File: src/rtl/m_serial_adder_ctrl.sv
// Bit-serial adder: one shared 1-bit full-adder cell adds two WIDTH-bit operands LSB first,
// one bit per clock, behind a start/busy/done handshake with registered results.

module m_FA (
    input  logic a_i,
    input  logic b_i,
    input  logic c_i,
    output logic s_o,
    output logic co_o
);
    assign s_o  = a_i ^ b_i ^ c_i;
    assign co_o = (a_i & b_i) | (c_i & (a_i ^ b_i));
endmodule

module m_serial_adder_ctrl #(
    parameter int WIDTH = 8
) (
    input  logic             w_clk,
    input  logic             w_rst_n,
    input  logic             w_start,
    input  logic [WIDTH-1:0] w_a,
    input  logic [WIDTH-1:0] w_b,
    input  logic             w_cin,
    output logic             r_busy,
    output logic             r_done,
    output logic [WIDTH-1:0] r_sum,
    output logic             r_cout,
    output logic             r_ovf
);
    localparam int            CW       = (WIDTH > 1) ? $clog2(WIDTH) : 1;
    localparam logic [CW-1:0] LAST_BIT = CW'(WIDTH - 1);

    typedef enum logic [1:0] {
        ST_IDLE = 2'd0,
        ST_RUN  = 2'd1,
        ST_DONE = 2'd2
    } state_t;

    state_t           state_q, state_d;
    logic [WIDTH-1:0] a_q, a_d, b_q, b_d;
    logic [WIDTH-2:0] sh_q, sh_d;
    logic             carry_q, carry_d;
    logic [CW-1:0]    cnt_q, cnt_d;
    logic             busy_q, busy_d, done_q, done_d;
    logic [WIDTH-1:0] sum_q, sum_d;
    logic             cout_q, cout_d, ovf_q, ovf_d;
    logic             fa_sum_s, fa_co_s;
    logic [WIDTH-1:0] sh_next_s;

    m_FA u_fa (
        .a_i  (a_q[0]),
        .b_i  (b_q[0]),
        .c_i  (carry_q),
        .s_o  (fa_sum_s),
        .co_o (fa_co_s)
    );

    // Partial sum with the current bit inserted at the top; after WIDTH shifts it is the full sum.
    assign sh_next_s = {fa_sum_s, sh_q};

    // Next-state, datapath and output-register logic.
    always_comb begin
        state_d = state_q;
        a_d     = a_q;
        b_d     = b_q;
        sh_d    = sh_q;
        carry_d = carry_q;
        cnt_d   = cnt_q;
        busy_d  = 1'b0;
        done_d  = 1'b0;
        sum_d   = sum_q;
        cout_d  = cout_q;
        ovf_d   = ovf_q;
        case (state_q)
            // DONE also samples w_start so back-to-back ops repeat every WIDTH+1 cycles.
            ST_IDLE, ST_DONE: begin
                if (w_start) begin
                    a_d     = w_a;
                    b_d     = w_b;
                    sh_d    = {(WIDTH-1){1'b0}};
                    carry_d = w_cin;
                    cnt_d   = {CW{1'b0}};
                    busy_d  = 1'b1;
                    state_d = ST_RUN;
                end else begin
                    state_d = ST_IDLE;
                end
            end
            ST_RUN: begin
                a_d     = {1'b0, a_q[WIDTH-1:1]};
                b_d     = {1'b0, b_q[WIDTH-1:1]};
                sh_d    = sh_next_s[WIDTH-1:1];
                carry_d = fa_co_s;
                if (cnt_q == LAST_BIT) begin
                    cnt_d   = {CW{1'b0}};
                    done_d  = 1'b1;
                    sum_d   = sh_next_s;
                    cout_d  = fa_co_s;
                    ovf_d   = carry_q ^ fa_co_s;
                    state_d = ST_DONE;
                end else begin
                    cnt_d   = cnt_q + CW'(1);
                    busy_d  = 1'b1;
                    state_d = ST_RUN;
                end
            end
            default: begin
                state_d = ST_IDLE;
            end
        endcase
    end

    // State and output registers with synchronous active-low reset.
    always_ff @(posedge w_clk) begin
        if (!w_rst_n) begin
            state_q <= ST_IDLE;
            a_q     <= {WIDTH{1'b0}};
            b_q     <= {WIDTH{1'b0}};
            sh_q    <= {(WIDTH-1){1'b0}};
            carry_q <= 1'b0;
            cnt_q   <= {CW{1'b0}};
            busy_q  <= 1'b0;
            done_q  <= 1'b0;
            sum_q   <= {WIDTH{1'b0}};
            cout_q  <= 1'b0;
            ovf_q   <= 1'b0;
        end else begin
            state_q <= state_d;
            a_q     <= a_d;
            b_q     <= b_d;
            sh_q    <= sh_d;
            carry_q <= carry_d;
            cnt_q   <= cnt_d;
            busy_q  <= busy_d;
            done_q  <= done_d;
            sum_q   <= sum_d;
            cout_q  <= cout_d;
            ovf_q   <= ovf_d;
        end
    end

    assign r_busy = busy_q;
    assign r_done = done_q;
    assign r_sum  = sum_q;
    assign r_cout = cout_q;
    assign r_ovf  = ovf_q;

endmodule

File: config.mk
export PLATFORM = asap7
export DESIGN_NAME = m_serial_adder_ctrl
export DESIGN_NICKNAME = d
export VERILOG_FILES = /design/src/rtl/m_serial_adder_ctrl.sv
export SDC_FILE = /design/constraint.sdc
export NUM_CORES = 1
export LEC_CHECK = 0
export BUFFER_PORTS_ARGS = -buffer_cell BUFx4_ASAP7_75t_R
export CORE_AREA = 1 1 8.4 12.3
export CORNER = BC
export CTS_CLUSTER_DIAMETER = 10
export CTS_CLUSTER_SIZE = 20
export DETAILED_ROUTE_END_ITERATION = 12
export DIE_AREA = 0 0 9.4 13.3
export PLACE_DENSITY = 0.55
export SLEW_MARGIN = 20
export SYNTH_ARGS = -nofsm -noshare
export SYNTH_HDL_FRONTEND = slang
export SYNTH_SLANG_ARGS = --single-unit
File: constraint.sdc
# times in ps, capacitances in fF
create_clock -name w_clk -period 430 [get_ports w_clk]
set_input_delay 0 -clock w_clk [delete_from_list [all_inputs] [get_ports w_clk]]
set_output_delay 0 -clock w_clk [all_outputs]
set_load 10 [all_outputs]
==> key figures, run 1 <==
Outcome
  – Status: finished, final reports clean

Yosys
  – Synthesized instance count: approximately 220
  – Post-synth top area share: 0.421
  – Top_reg_cell synth: DFFHQNx1
  – Seq cells post-synth: 40
  – Post-Syn Area: approximately 28 sq um
  – Most frequent cell after synthesis: INVx1
  – Synth unique cells: 23
  – Fraction of registers with async set/reset: 0
  – Area contributors post-synth: DFFHQNx1 (42%), OA211x2 (16%), OA21x2 (9.6%), INVx1 (6.5%), AO32x1 (6.3%)
  – Post-synth top cells: INVx1 (41), DFFHQNx1 (40), OA211x2 (37), OA21x2 (26)
  – Part of the Yosys area used for sequential elements: 0.421
  – Largest area contributor in the netlist: DFFHQNx1
  – Yosys warns: 1
  – Net Count, Synth: 238
  – Synth Area per Inst: 0.128 sq um

Drt
  – M4 wire length: around 42 microns
  – DR iter-0 viols: 66
  – Pre-antenna DRT Iters: 4
  – DRT antenna net count: 0
  – Drt via density: 6.19
  – Top layer in use: M5
  – M3 WL post-DR: 296 microns
  – Total number of vias: around 2.2k
  – DRT M2 WL: a little over 200 microns
  – Final wirelength: 567 microns
  – DR DRC count: 0
  – Post-DR wirelength/cell: 1.60 microns

STA
  – Max Freq: 4220 MHz
  – Final hold vios: 0
  – Final setup fails: 0
  – Clock Skew: 2.36 ps
  – RSZ-0062 raised after global routing: no
  – Measured slew at the worst slew-check pin: approximately 150 ps
  – Minimum clock period: roughly 240 ps
  – Max Slew Vio Count: 0
  – Crit share post-route: 0.551
  – Slew margin rel.: 0.519
  – Setup_tns: 0 ps

Place
  – HPWL after DPL: 338 microns
  – Placed cells: 310
  – Placer Congestion: between 0.5 and 0.6
  – IO Port Bufs: 31

Floorplan
  – Site Rows: 41
  – Die width: about 9.4 microns
  – I/O Pins: 32
  – Die span in y: 13.3 microns
  – Core Area: roughly 81 sq um
  – Initial core utilization: 0.341
  – Die area: approximately 130 sq um

Global routing
  – Overflow after GRT: 0
  – Largest net degree at the start of global routing: 42
  – Total GRT Usage: 0.0592
  – Number of global-route vias before repair: 2134
  – First-pass GRT wire length: 943 microns

Critical path
  – Reg2Reg Depth: 4
  – RR Startpoint: state_q[0]
  – CP startpoint kind: flip-flop
  – Crit path arrival time: 273 ps
  – Critical path class: flip-flop to flip-flop
  – R2R Setup Slk: 193 ps
  – R2r endpoint: b_q[5]
  – Crit Path Max Fanout: 27
  – Crit path capture type: flip-flop
  – CP Data Required Time: 466 ps

Clock network
  – Total number of H-tree levels: 2
  – Cts bufs inserted: 5
  – Root buf cell: BUFx4
  – Maximum buffer depth of the clock tree: 2
  – CTS tree: built
  – CTS clk-pin slew, worst paths: 18 ps
  – CTS Sinks: 40
  – Post-CTS Setup Bufs: 0
  – Clock latency on the worst-skew pair: around 42 ps

Hold path
  – Worst hold start: w_b[4]
  – Worst Hold Path EP: b_q[4]
  – Worst Hold Class: input port to flip-flop
  – Cell depth of the worst min-delay path: 4

Pwr
  – Max rail drop VDD: 1.60 mV
  – Lkg Pwr: 22.4 nW
  – P per Cell Area: just over 8000 nW/um^2

Final layout
  – N_diodes: 0
  – Nets: 292
  – P&R area growth vs syn: 26.4%
  – Non-filler cells, final: ~350
  – Share of cells above drive strength 1: 0.544

Run
  – Max Cap Violations: 0
registers in the layout, summed over array words and instances (netlist names):
signal,cells
carry_q,1
r_sum,8
sh_q,7
r_cout,1
r_ovf,1
r_done,1
a_q,8
cnt_q,3
state_q,2
b_q,8
metal layers:
layer / global-route usage / up-vias
M7: 0 / -
M5: 0.0286 / 0
M2: 0.111 / 1177
M1: - / 883
M6: 0 / 0
M4: 0.0204 / 22
M3: 0.128 / 108
area by class of cell:
cell class	instances	area [sq um]
clock buffers	8	0.773
flip-flops and latches	40	11.7
multi-input cells	113	12.4
inverters	42	1.88
fillers	453	46.2
well taps	82	2.39
repair buffers	69	5.96
through the flow:
| step | cell area, sq um | total power, mW | hold slack (ps) | worst slack (ps) | util |
|---|---|---|---|---|---|
| CTS | 34.9 | 0.284 | 0.401 | 195 | 0.430 |
| detailed placement | 31.7 | 0.195 | 33.8 | 197 | 0.390 |
| floorplan | 27.7 | 0.187 | 15.2 | 273 | - |
| global route | 35.1 | 0.292 | 0.0155 | 179 | 0.431 |
| finish | 35.1 | 0.283 | 0.984 | 193 | 0.431 |
| global placement | 31.7 | 0.195 | 33.7 | 200 | 0.390 |
worst max path at each step:
stage / from / depth (start not counted) / slack (ps) / end
after floorplan: state_q[0] / 5 / 273 / sh_q[6]
after global placement: state_q[0] / 3 / 200 / cnt_q[1]
after detailed placement: state_q[0] / 3 / 197 / cnt_q[1]
after CTS: state_q[0] / 4 / 195 / b_q[5]
after global routing: state_q[0] / 4 / 179 / b_q[5]
final: state_q[0] / 4 / 193 / b_q[5]
logic make-up after synthesis:
kind of cell | Yosys count | share of synthesized area
simple gates | 30 | 0.104
fa+ha+maj | 1 | 0.00736
xor+xnor | 1 | 0.00578
compound gates | 81 | 0.330
flops | 40 | 0.421
buf+inv | 64 | 0.132
report_power, final:
group          total, mW  internal [mW]  switching [mW]
Clock             0.0859         0.0394          0.0465
Combinational     0.0465         0.0262          0.0203
Sequential         0.151          0.147         0.00390
critical path: stages, from the launching register on:
cell	delay [ps]
DFFHQNx1	84
NAND2x1	82
OA211x2	32
OA21x2	15
BUFx2	12
timing repair:
item                                    CTS  global route
hold buffers                             34             2
gates resized for setup                   0             0
endpoints found under the setup margin    0             0
hold endpoints to repair                 23             2
placed cells by master (no fill, tap or decap):
cell type   n
OA21x2     26
AND3x1     11
OA31x2      1
NAND2x1     1
AND4x2      1
AO21x1      1
OA211x2    37
AO32x1     15
INVx1      41
AND5x1      2
BUFx4      36
BUFx2      38
OR3x2       1
BUFx4f      1
OR4x1      10
FAx1        1
XOR2x2      1
AND4x1      1
DFFHQNx1   40
OAI21x1     1
AND2x2      3
BUFx3       2
INVx4       1
Power figures use the tool's default switching activity.
==> inputs of run 2 (changes only) <==
clock period = 220 ps   (was 430 ps; I/O delays follow)
==> key figures, run 2 (synthesis gave the netlist of run 1 again) <==
STA
  – Minimum clock period: 169 ps
  – Max Freq: 5930 MHz
  – Setup_tns: 0 ps (unchanged)
  – Crit share post-route: 0.767
  – Measured slew at the worst slew-check pin: 71.3 ps (-82.6 ps)
  – Max Slew Vio Count: 0 (unchanged)
  – Final setup fails: 0 (unchanged)
  – Clock Skew: 1.93 ps (-0.437 ps)
  – Slew margin rel.: 0.777 (+0.258)
  – RSZ-0062 raised after global routing: no
  – Final hold vios: 0 (unchanged)

Final layout
  – Final Cell Area: 34.6 sq um (-1.2%)
  – P&R area growth vs syn: 24.9%
  – FF+latch area: 11.7 sq um (unchanged)
  – Commonest cells after routing, fill and taps aside: INVx1 (41), DFFHQNx1 (40), OA211x2 (37)
  – Most common cell after layout, fill and taps aside: INVx1
  – Multi-input gate area: 12.4 sq um (unchanged)
  – Fillcell total: 439 (-3.1%)
  – Share of cells above drive strength 1: 0.534 (-0.0103)
  – N_diodes: 0 (unchanged)
  – Nets: 289 (-1.0%)

Drt
  – DRT M2 WL: 213 microns (+5.4%)
  – M4 wire length: 42 microns (unchanged)
  – DR DRC count: 0 (unchanged)
  – DRT antenna net count: 0 (unchanged)
  – Total number of vias: 2187 (-0.14%)
  – Final wirelength: 581 microns (+2.5%)
  – Pre-antenna DRT Iters: 4 (unchanged)
  – Drt via density: 6.28 (+1.6%)
  – DR iter-0 viols: 91 (+38%)
  – M3 WL post-DR: 297 microns (+0.34%)
  – Post-DR wirelength/cell: 1.67 microns (+4.2%)

Clock network
  – CTS tree: built
  – CTS clk-pin slew, worst paths: 17 ps (about the same)
  – Clock latency on the worst-skew pair: 41 ps (about the same)
  – Root buf cell: BUFx4
  – CTS Sinks: 40 (unchanged)
  – Cts bufs inserted: 5 (unchanged)
  – Total number of H-tree levels: 2 (unchanged)
  – Post-CTS Setup Bufs: 0 (unchanged)
  – Cts repair resizes: 0 (unchanged)
  – Maximum buffer depth of the clock tree: 2 (unchanged)

Floorplan
  – Initial core utilization: 0.341 (unchanged)
  – Die span in y: 13.3 microns (unchanged)
  – Die area: 125 sq um (unchanged)
  – Core Area: 81.3 sq um (unchanged)
  – Die width: 9.40 microns (unchanged)
  – I/O Pins: 32 (unchanged)
  – Site Rows: 41 (unchanged)

Outcome
  – Status: finished, final reports clean

Global routing
  – Largest net degree at the start of global routing: 42 (unchanged)
  – First-pass GRT wire length: 937 microns (-0.64%)
  – Overflow after GRT: 0 (unchanged)
  – Number of global-route vias before repair: 2039 (-4.5%)
  – Total GRT Usage: 0.0589 (-0.000300)

Critical path
  – RR Startpoint: state_q[0]
  – R2r endpoint: a_q[2]
  – Worst setup path startpoint: state_q[0]
  – Critical path class: flip-flop to output port
  – Slowest cell on crit path: DFFHQNx1
  – Crit path capture type: output port
  – Crit Path Max Fanout: 28 (+3.7%)
  – Crit path to: r_busy
  – Crit path arrival time: 169 ps (-104 ps)
  – R2R Setup Slk: 56 ps (-137 ps)
  – CP startpoint kind: flip-flop
  – Reg2Reg Depth: 5 (+1)
  – CP Data Required Time: 220 ps (-246 ps)
  – Worst path max stage delay: 46 ps (-38 ps)
  – Crit path cell chain: INVx1, BUFx3, BUFx4

Pwr
  – Max rail drop VDD: 3.27 mV (+100%)
  – Flop pwr share: 0.556 (+0.024)
  – Pint: 0.392 mW (+85%)
  – Lkg Pwr: 22.4 nW (-0.23%)
  – Sw Ratio: 0.252 (+0.00167)
  – Switching power: 0.132 mW (+86%)
  – Clock power share: 0.267 (-0.037)
  – P per Cell Area: 15100 nW/um^2 (+87%)
  – Comb pwr share: 0.177 (+0.013)

Place
  – Placer Congestion: 0.503 (-0.63%)
  – HPWL after DPL: 367 microns (+8.5%)
  – Post-DP Area: 32.0 sq um (+1.1%)
  – IO Port Bufs: 31 (unchanged)

Hold path
  – Worst Hold Class: input port to flip-flop
  – Cell depth of the worst min-delay path: 4 (unchanged)

Run
  – Max Cap Violations: 0 (unchanged)
[run 2: cell types whose count changed in the layout (fill, tap and decap cells not counted)]
cell	delta
BUFx4f	-1
BUFx2	-9
BUFx3	+4
[run 2: how the worst min path moves through the flow]
| stage | startpoint | to | slack (ps) |
|---|---|---|---|
| finish | w_b[6] | b_q[6] | 2 |
| global route | w_b[6] | b_q[6] | 0.4 |
| CTS | w_b[6] | b_q[6] | 1 |
| detailed placement | w_a[7] | a_q[7] | 34 |
| global placement | w_a[7] | a_q[7] | 34 |
| floorplan | w_start | b_q[7] | 15 |
[run 2: worst max-delay path, delay by kind of cell (launching register included)]
family	cells	cell delay, ps
buffers and inverters	3	79
flip-flops	1	46
[run 2: through the flow]
stage | hold slack (ps) | power, mW | setup slack, ps | util | std cells
finish | 1.67 | 0.524 | 51.3 | 0.426 | 348
global route | 0.417 | 0.538 | 42.7 | 0.426 | 348
CTS | 1.13 | 0.526 | 50.6 | 0.426 | 348
detailed placement | 33.7 | 0.382 | 60.5 | 0.394 | 314
global placement | 33.7 | 0.382 | 61.1 | 0.394 | 314
floorplan | 15.2 | 0.366 | 62.9 | - | 217
[run 2: final cells by class]
class                      count  area share
sequential                    40       0.337
inverter                      42      0.0543
timing repair buffer          66       0.168
clock buffer                   5      0.0147
tap                           82      0.0690
multi-input combinational    113       0.358
[run 2: metal layers]
metal  global-route usage  vias up  part of all wire
M7                      0        -                 0
M6                      0        0                 0
M5                 0.0286        0             0.046
M4                 0.0204       23             0.072
M3                  0.122      103              0.51
M2                  0.116     1187              0.37
M1                      -      874                 -
[run 2: repair_timing]
item	4_1_cts	5_1_grt
setup endpoints to repair	0	0
endpoints found under the hold margin	18	0
hold buffers	29	0
[run 2: power groups by stage]
stage	clock network, mW	registers (mW)	logic [mW]
floorplan	0	0.301	0.0644
global placement	0	0.301	0.0809
detailed placement	0	0.301	0.0808
CTS	0.141	0.291	0.0929
global route	0.149	0.292	0.0970
finish	0.140	0.291	0.0927
==> inputs of run 3 (changes only) <==
ABC_AREA = 1   (was default)
CORE_AREA = 1 1 8.7 12.6   (was 1 1 8.4 12.3)
DIE_AREA = 0 0 9.7 13.6   (was 0 0 9.4 13.3)
clock period = 160 ps   (was 220 ps; I/O delays follow)
==> key figures, run 3 <==
STA
  – Slew margin rel.: 0.708 (-0.0688)
  – Max Slew Vio Count: 0 (unchanged)
  – Minimum clock period: 146 ps
  – Max Freq: 6830 MHz
  – Final setup fails: 0 (unchanged)
  – Crit share post-route: 0.915
  – Final setup margin: 13.6 ps (-37.7 ps)
  – Measured slew at the worst slew-check pin: 93.3 ps (+22.0 ps)
  – RSZ-0062 raised after global routing: no
  – Final hold vios: 0 (unchanged)
  – Clock Skew: 1.93 ps (+0.00353 ps)
  – Setup_tns: 0 ps (unchanged)
  – WHS: 1.71 ps (+0.0322 ps)

Critical path
  – CP startpoint kind: flip-flop
  – Worst path max stage delay: 48 ps (+2 ps)
  – Crit path cell chain: NOR2x2, BUFx6f, AOI22x1, BUFx2, AOI21x1
  – Reg2Reg Depth: 5 (unchanged)
  – Crit path depth: 5 (+2)
  – R2R Setup Slk: 14 ps (-42 ps)
  – Top Family by Delay on Critical Path: flip-flops
  – Critical path class: flip-flop to flip-flop
  – Crit path arrival time: 176 ps (+7 ps)
  – R2r endpoint: a_q[0]
  – CP Data Required Time: 189 ps (-31 ps)
  – Crit path capture type: flip-flop
  – Slowest cell on crit path: DFFHQNx1
  – Crit path buffers/inverters: 2 (-1)
  – Crit Path Max Fanout: 21 (-25%)
  – RR Startpoint: state_q[0]

Clock network
  – Cts bufs inserted: 5 (unchanged)
  – CTS Sinks: 40 (unchanged)
  – Total number of H-tree levels: 2 (unchanged)
  – Clock latency on the worst-skew pair: 42 ps (about the same)
  – Maximum buffer depth of the clock tree: 2 (unchanged)
  – CTS clk-pin slew, worst paths: 17 ps (about the same)
  – Root buf cell: BUFx4
  – CTS tree: built

Pwr
  – Lkg Pwr: 23.9 nW (+6.6%)
  – Max rail drop VDD: 7.66 mV (+130%)
  – Total power: 0.880 mW (+68%)
  – P per Cell Area: 22200 nW/um^2 (+47%)

Final layout
  – FF+latch area: 11.7 sq um (unchanged)
  – Final Cell Area: 39.5 sq um (+14%)
  – Commonest cells after routing, fill and taps aside: BUFx2 (52), INVx1 (43), DFFHQNx1 (40)
  – Nets: 329 (+14%)
  – N_diodes: 0 (unchanged)
  – Core Util, Final: 0.455 (+0.0286)
  – P&R area growth vs syn: 33.9%
  – Multi-input gate area: 14.1 sq um (+14%)
  – Fillcell total: 484 (+10%)
  – Non-filler cells, final: 393 (+13%)
  – Share of cells above drive strength 1: 0.362 (-0.171)
  – Most common cell after layout, fill and taps aside: BUFx2

Yosys
  – Seq cells post-synth: 40 (unchanged)
  – Synth Area per Inst: 0.134 sq um (+4.6%)
  – Part of the Yosys area used for sequential elements: 0.395 (-0.0257)
  – Most frequent cell after synthesis: INVx1
  – Synth unique cells: 22 (-4.3%)
  – Fraction of registers with async set/reset: 0 (unchanged)
  – Largest area contributor in the netlist: DFFHQNx1
  – Net Count, Synth: 242 (+1.7%)
  – Post-synth top area share: 0.395 (-0.0257)
  – Post-Syn Area: 29.5 sq um (+6.5%)
  – Area contributors post-synth: DFFHQNx1 (39%), AOI21x1 (12%), NAND2x1 (11%), AOI22x1 (7.4%), OAI21x1 (7.1%)
  – Yosys warns: 1 (unchanged)
  – Post-synth top cells: INVx1 (43), DFFHQNx1 (40), NAND2x1 (38), AOI21x1 (31), OAI21x1 (18)
  – Top_reg_cell synth: DFFHQNx1
  – Synthesized instance count: 221 (+1.8%)

Drt
  – DRT antenna net count: 0 (unchanged)
  – Final wirelength: 477 microns (-18%)
  – Total number of vias: 1963 (-10%)
  – DR DRC count: 0 (unchanged)
  – Drt via density: 4.99 (-21%)
  – DR iter-0 viols: 20 (-78%)
  – Pre-antenna DRT Iters: 2 (-2)
  – Post-DR wirelength/cell: 1.21 microns (-27%)

Hold path
  – Cell depth of the worst min-delay path: 5 (+1)
  – Worst Hold Path EP: carry_q
  – Worst Hold Class: input port to flip-flop
  – Worst hold start: w_cin

Floorplan
  – Die span in y: 13.6 microns (+2.3%)
  – Die width: 9.70 microns (+3.2%)
  – Initial core utilization: 0.340 (-0.00140)
  – Die area: 132 sq um (+5.5%)
  – I/O Pins: 32 (unchanged)
  – Core Area: 87.0 sq um (+7.0%)
  – Site Rows: 42 (+2.4%)

Global routing
  – Overflow after GRT: 0 (unchanged)
  – Largest net degree at the start of global routing: 28 (-33%)
  – First-pass GRT wire length: 822 microns (-12%)
  – Number of global-route vias before repair: 2058 (+0.93%)
  – Total GRT Usage: 0.0488 (-0.0101)

Place
  – Placer Congestion: 0.513 (+2.0%)
  – Pre-CTS WS: 16.2 ps (-44.3 ps)
  – Post-DP Area: 34.7 sq um (+8.2%)
  – IO Port Bufs: 31 (unchanged)
  – Placed cells: 333 (+6.1%)
  – HPWL after DPL: 334 microns (-9.0%)

Outcome
  – Status: finished, final reports clean

Run
  – Max Cap Violations: 0 (unchanged)
## run 3: cell types whose count changed in the layout (fill, tap and decap cells not counted), sizes merged, moves of 17 or more
cell,delta
OAI21,+17
NAND2,+37
AOI21,+31
OA211,-37
OA21,-24
BUF,+30
## run 3: worst max path at each step
stage                          start        to  slack [ps]
after floorplan              carry_q     r_ovf          14
after global placement      cnt_q[1]  r_sum[4]          18
after detailed placement  state_q[0]  cnt_q[0]          16
after CTS                 state_q[0]  r_sum[0]          14
after global routing      state_q[0]    a_q[0]           8
final                     state_q[0]    a_q[0]          14
## run 3: worst min-delay path, cell delays in order
cell and delay (ps):
BUFx2 10, BUFx4 17, BUFx2 14, AOI22x1 8, AOI21x1 6
## run 3: kinds of logic after synthesis
kind of cell	synth area share
flip-flops	0.395
XOR/XNOR	0.00543
adder cells (fa/ha/maj)	0.00691
buffers and inverters	0.126
AO/OA/AOI/OAI	0.274
AND/OR/NAND/NOR	0.192
## run 3: power breakdown
group / internal, mW / switching (mW) / total [mW]
Sequential: 0.394 / 0.00776 / 0.402
Combinational: 0.0792 / 0.0971 / 0.176
Clock: 0.174 / 0.128 / 0.302
Total: 0.647 / 0.233 / 0.880
## run 3: cell type report
cell class	instances	share of cell area
Clock buffer	8	0.0277
Inverter	45	0.0509
Multi-Input combinational cell	123	0.358
Sequential cell	40	0.295
Tap cell	84	0.0619
Timing Repair Buffer	93	0.207
## run 3: layer usage
layer  GRT usage  vias up  wire, microns  part of all wire
M1             -      861              -                 -
M2        0.0858     1022            177              0.37
M3         0.107       59            251              0.53
M4        0.0205       21             24             0.050
M5        0.0237        0             23             0.048
M6             0        0              0                 0
M7             0        -              0                 0
## run 3: repair_timing
| item | in CTS | in global routing |
|---|---|---|
| gates resized for setup | 0 | 0 |
| hold buffers | 52 | 0 |
| setup buffers | 0 | 0 |
| setup endpoints to repair | 0 | 0 |
| hold endpoints to repair | 27 | 0 |
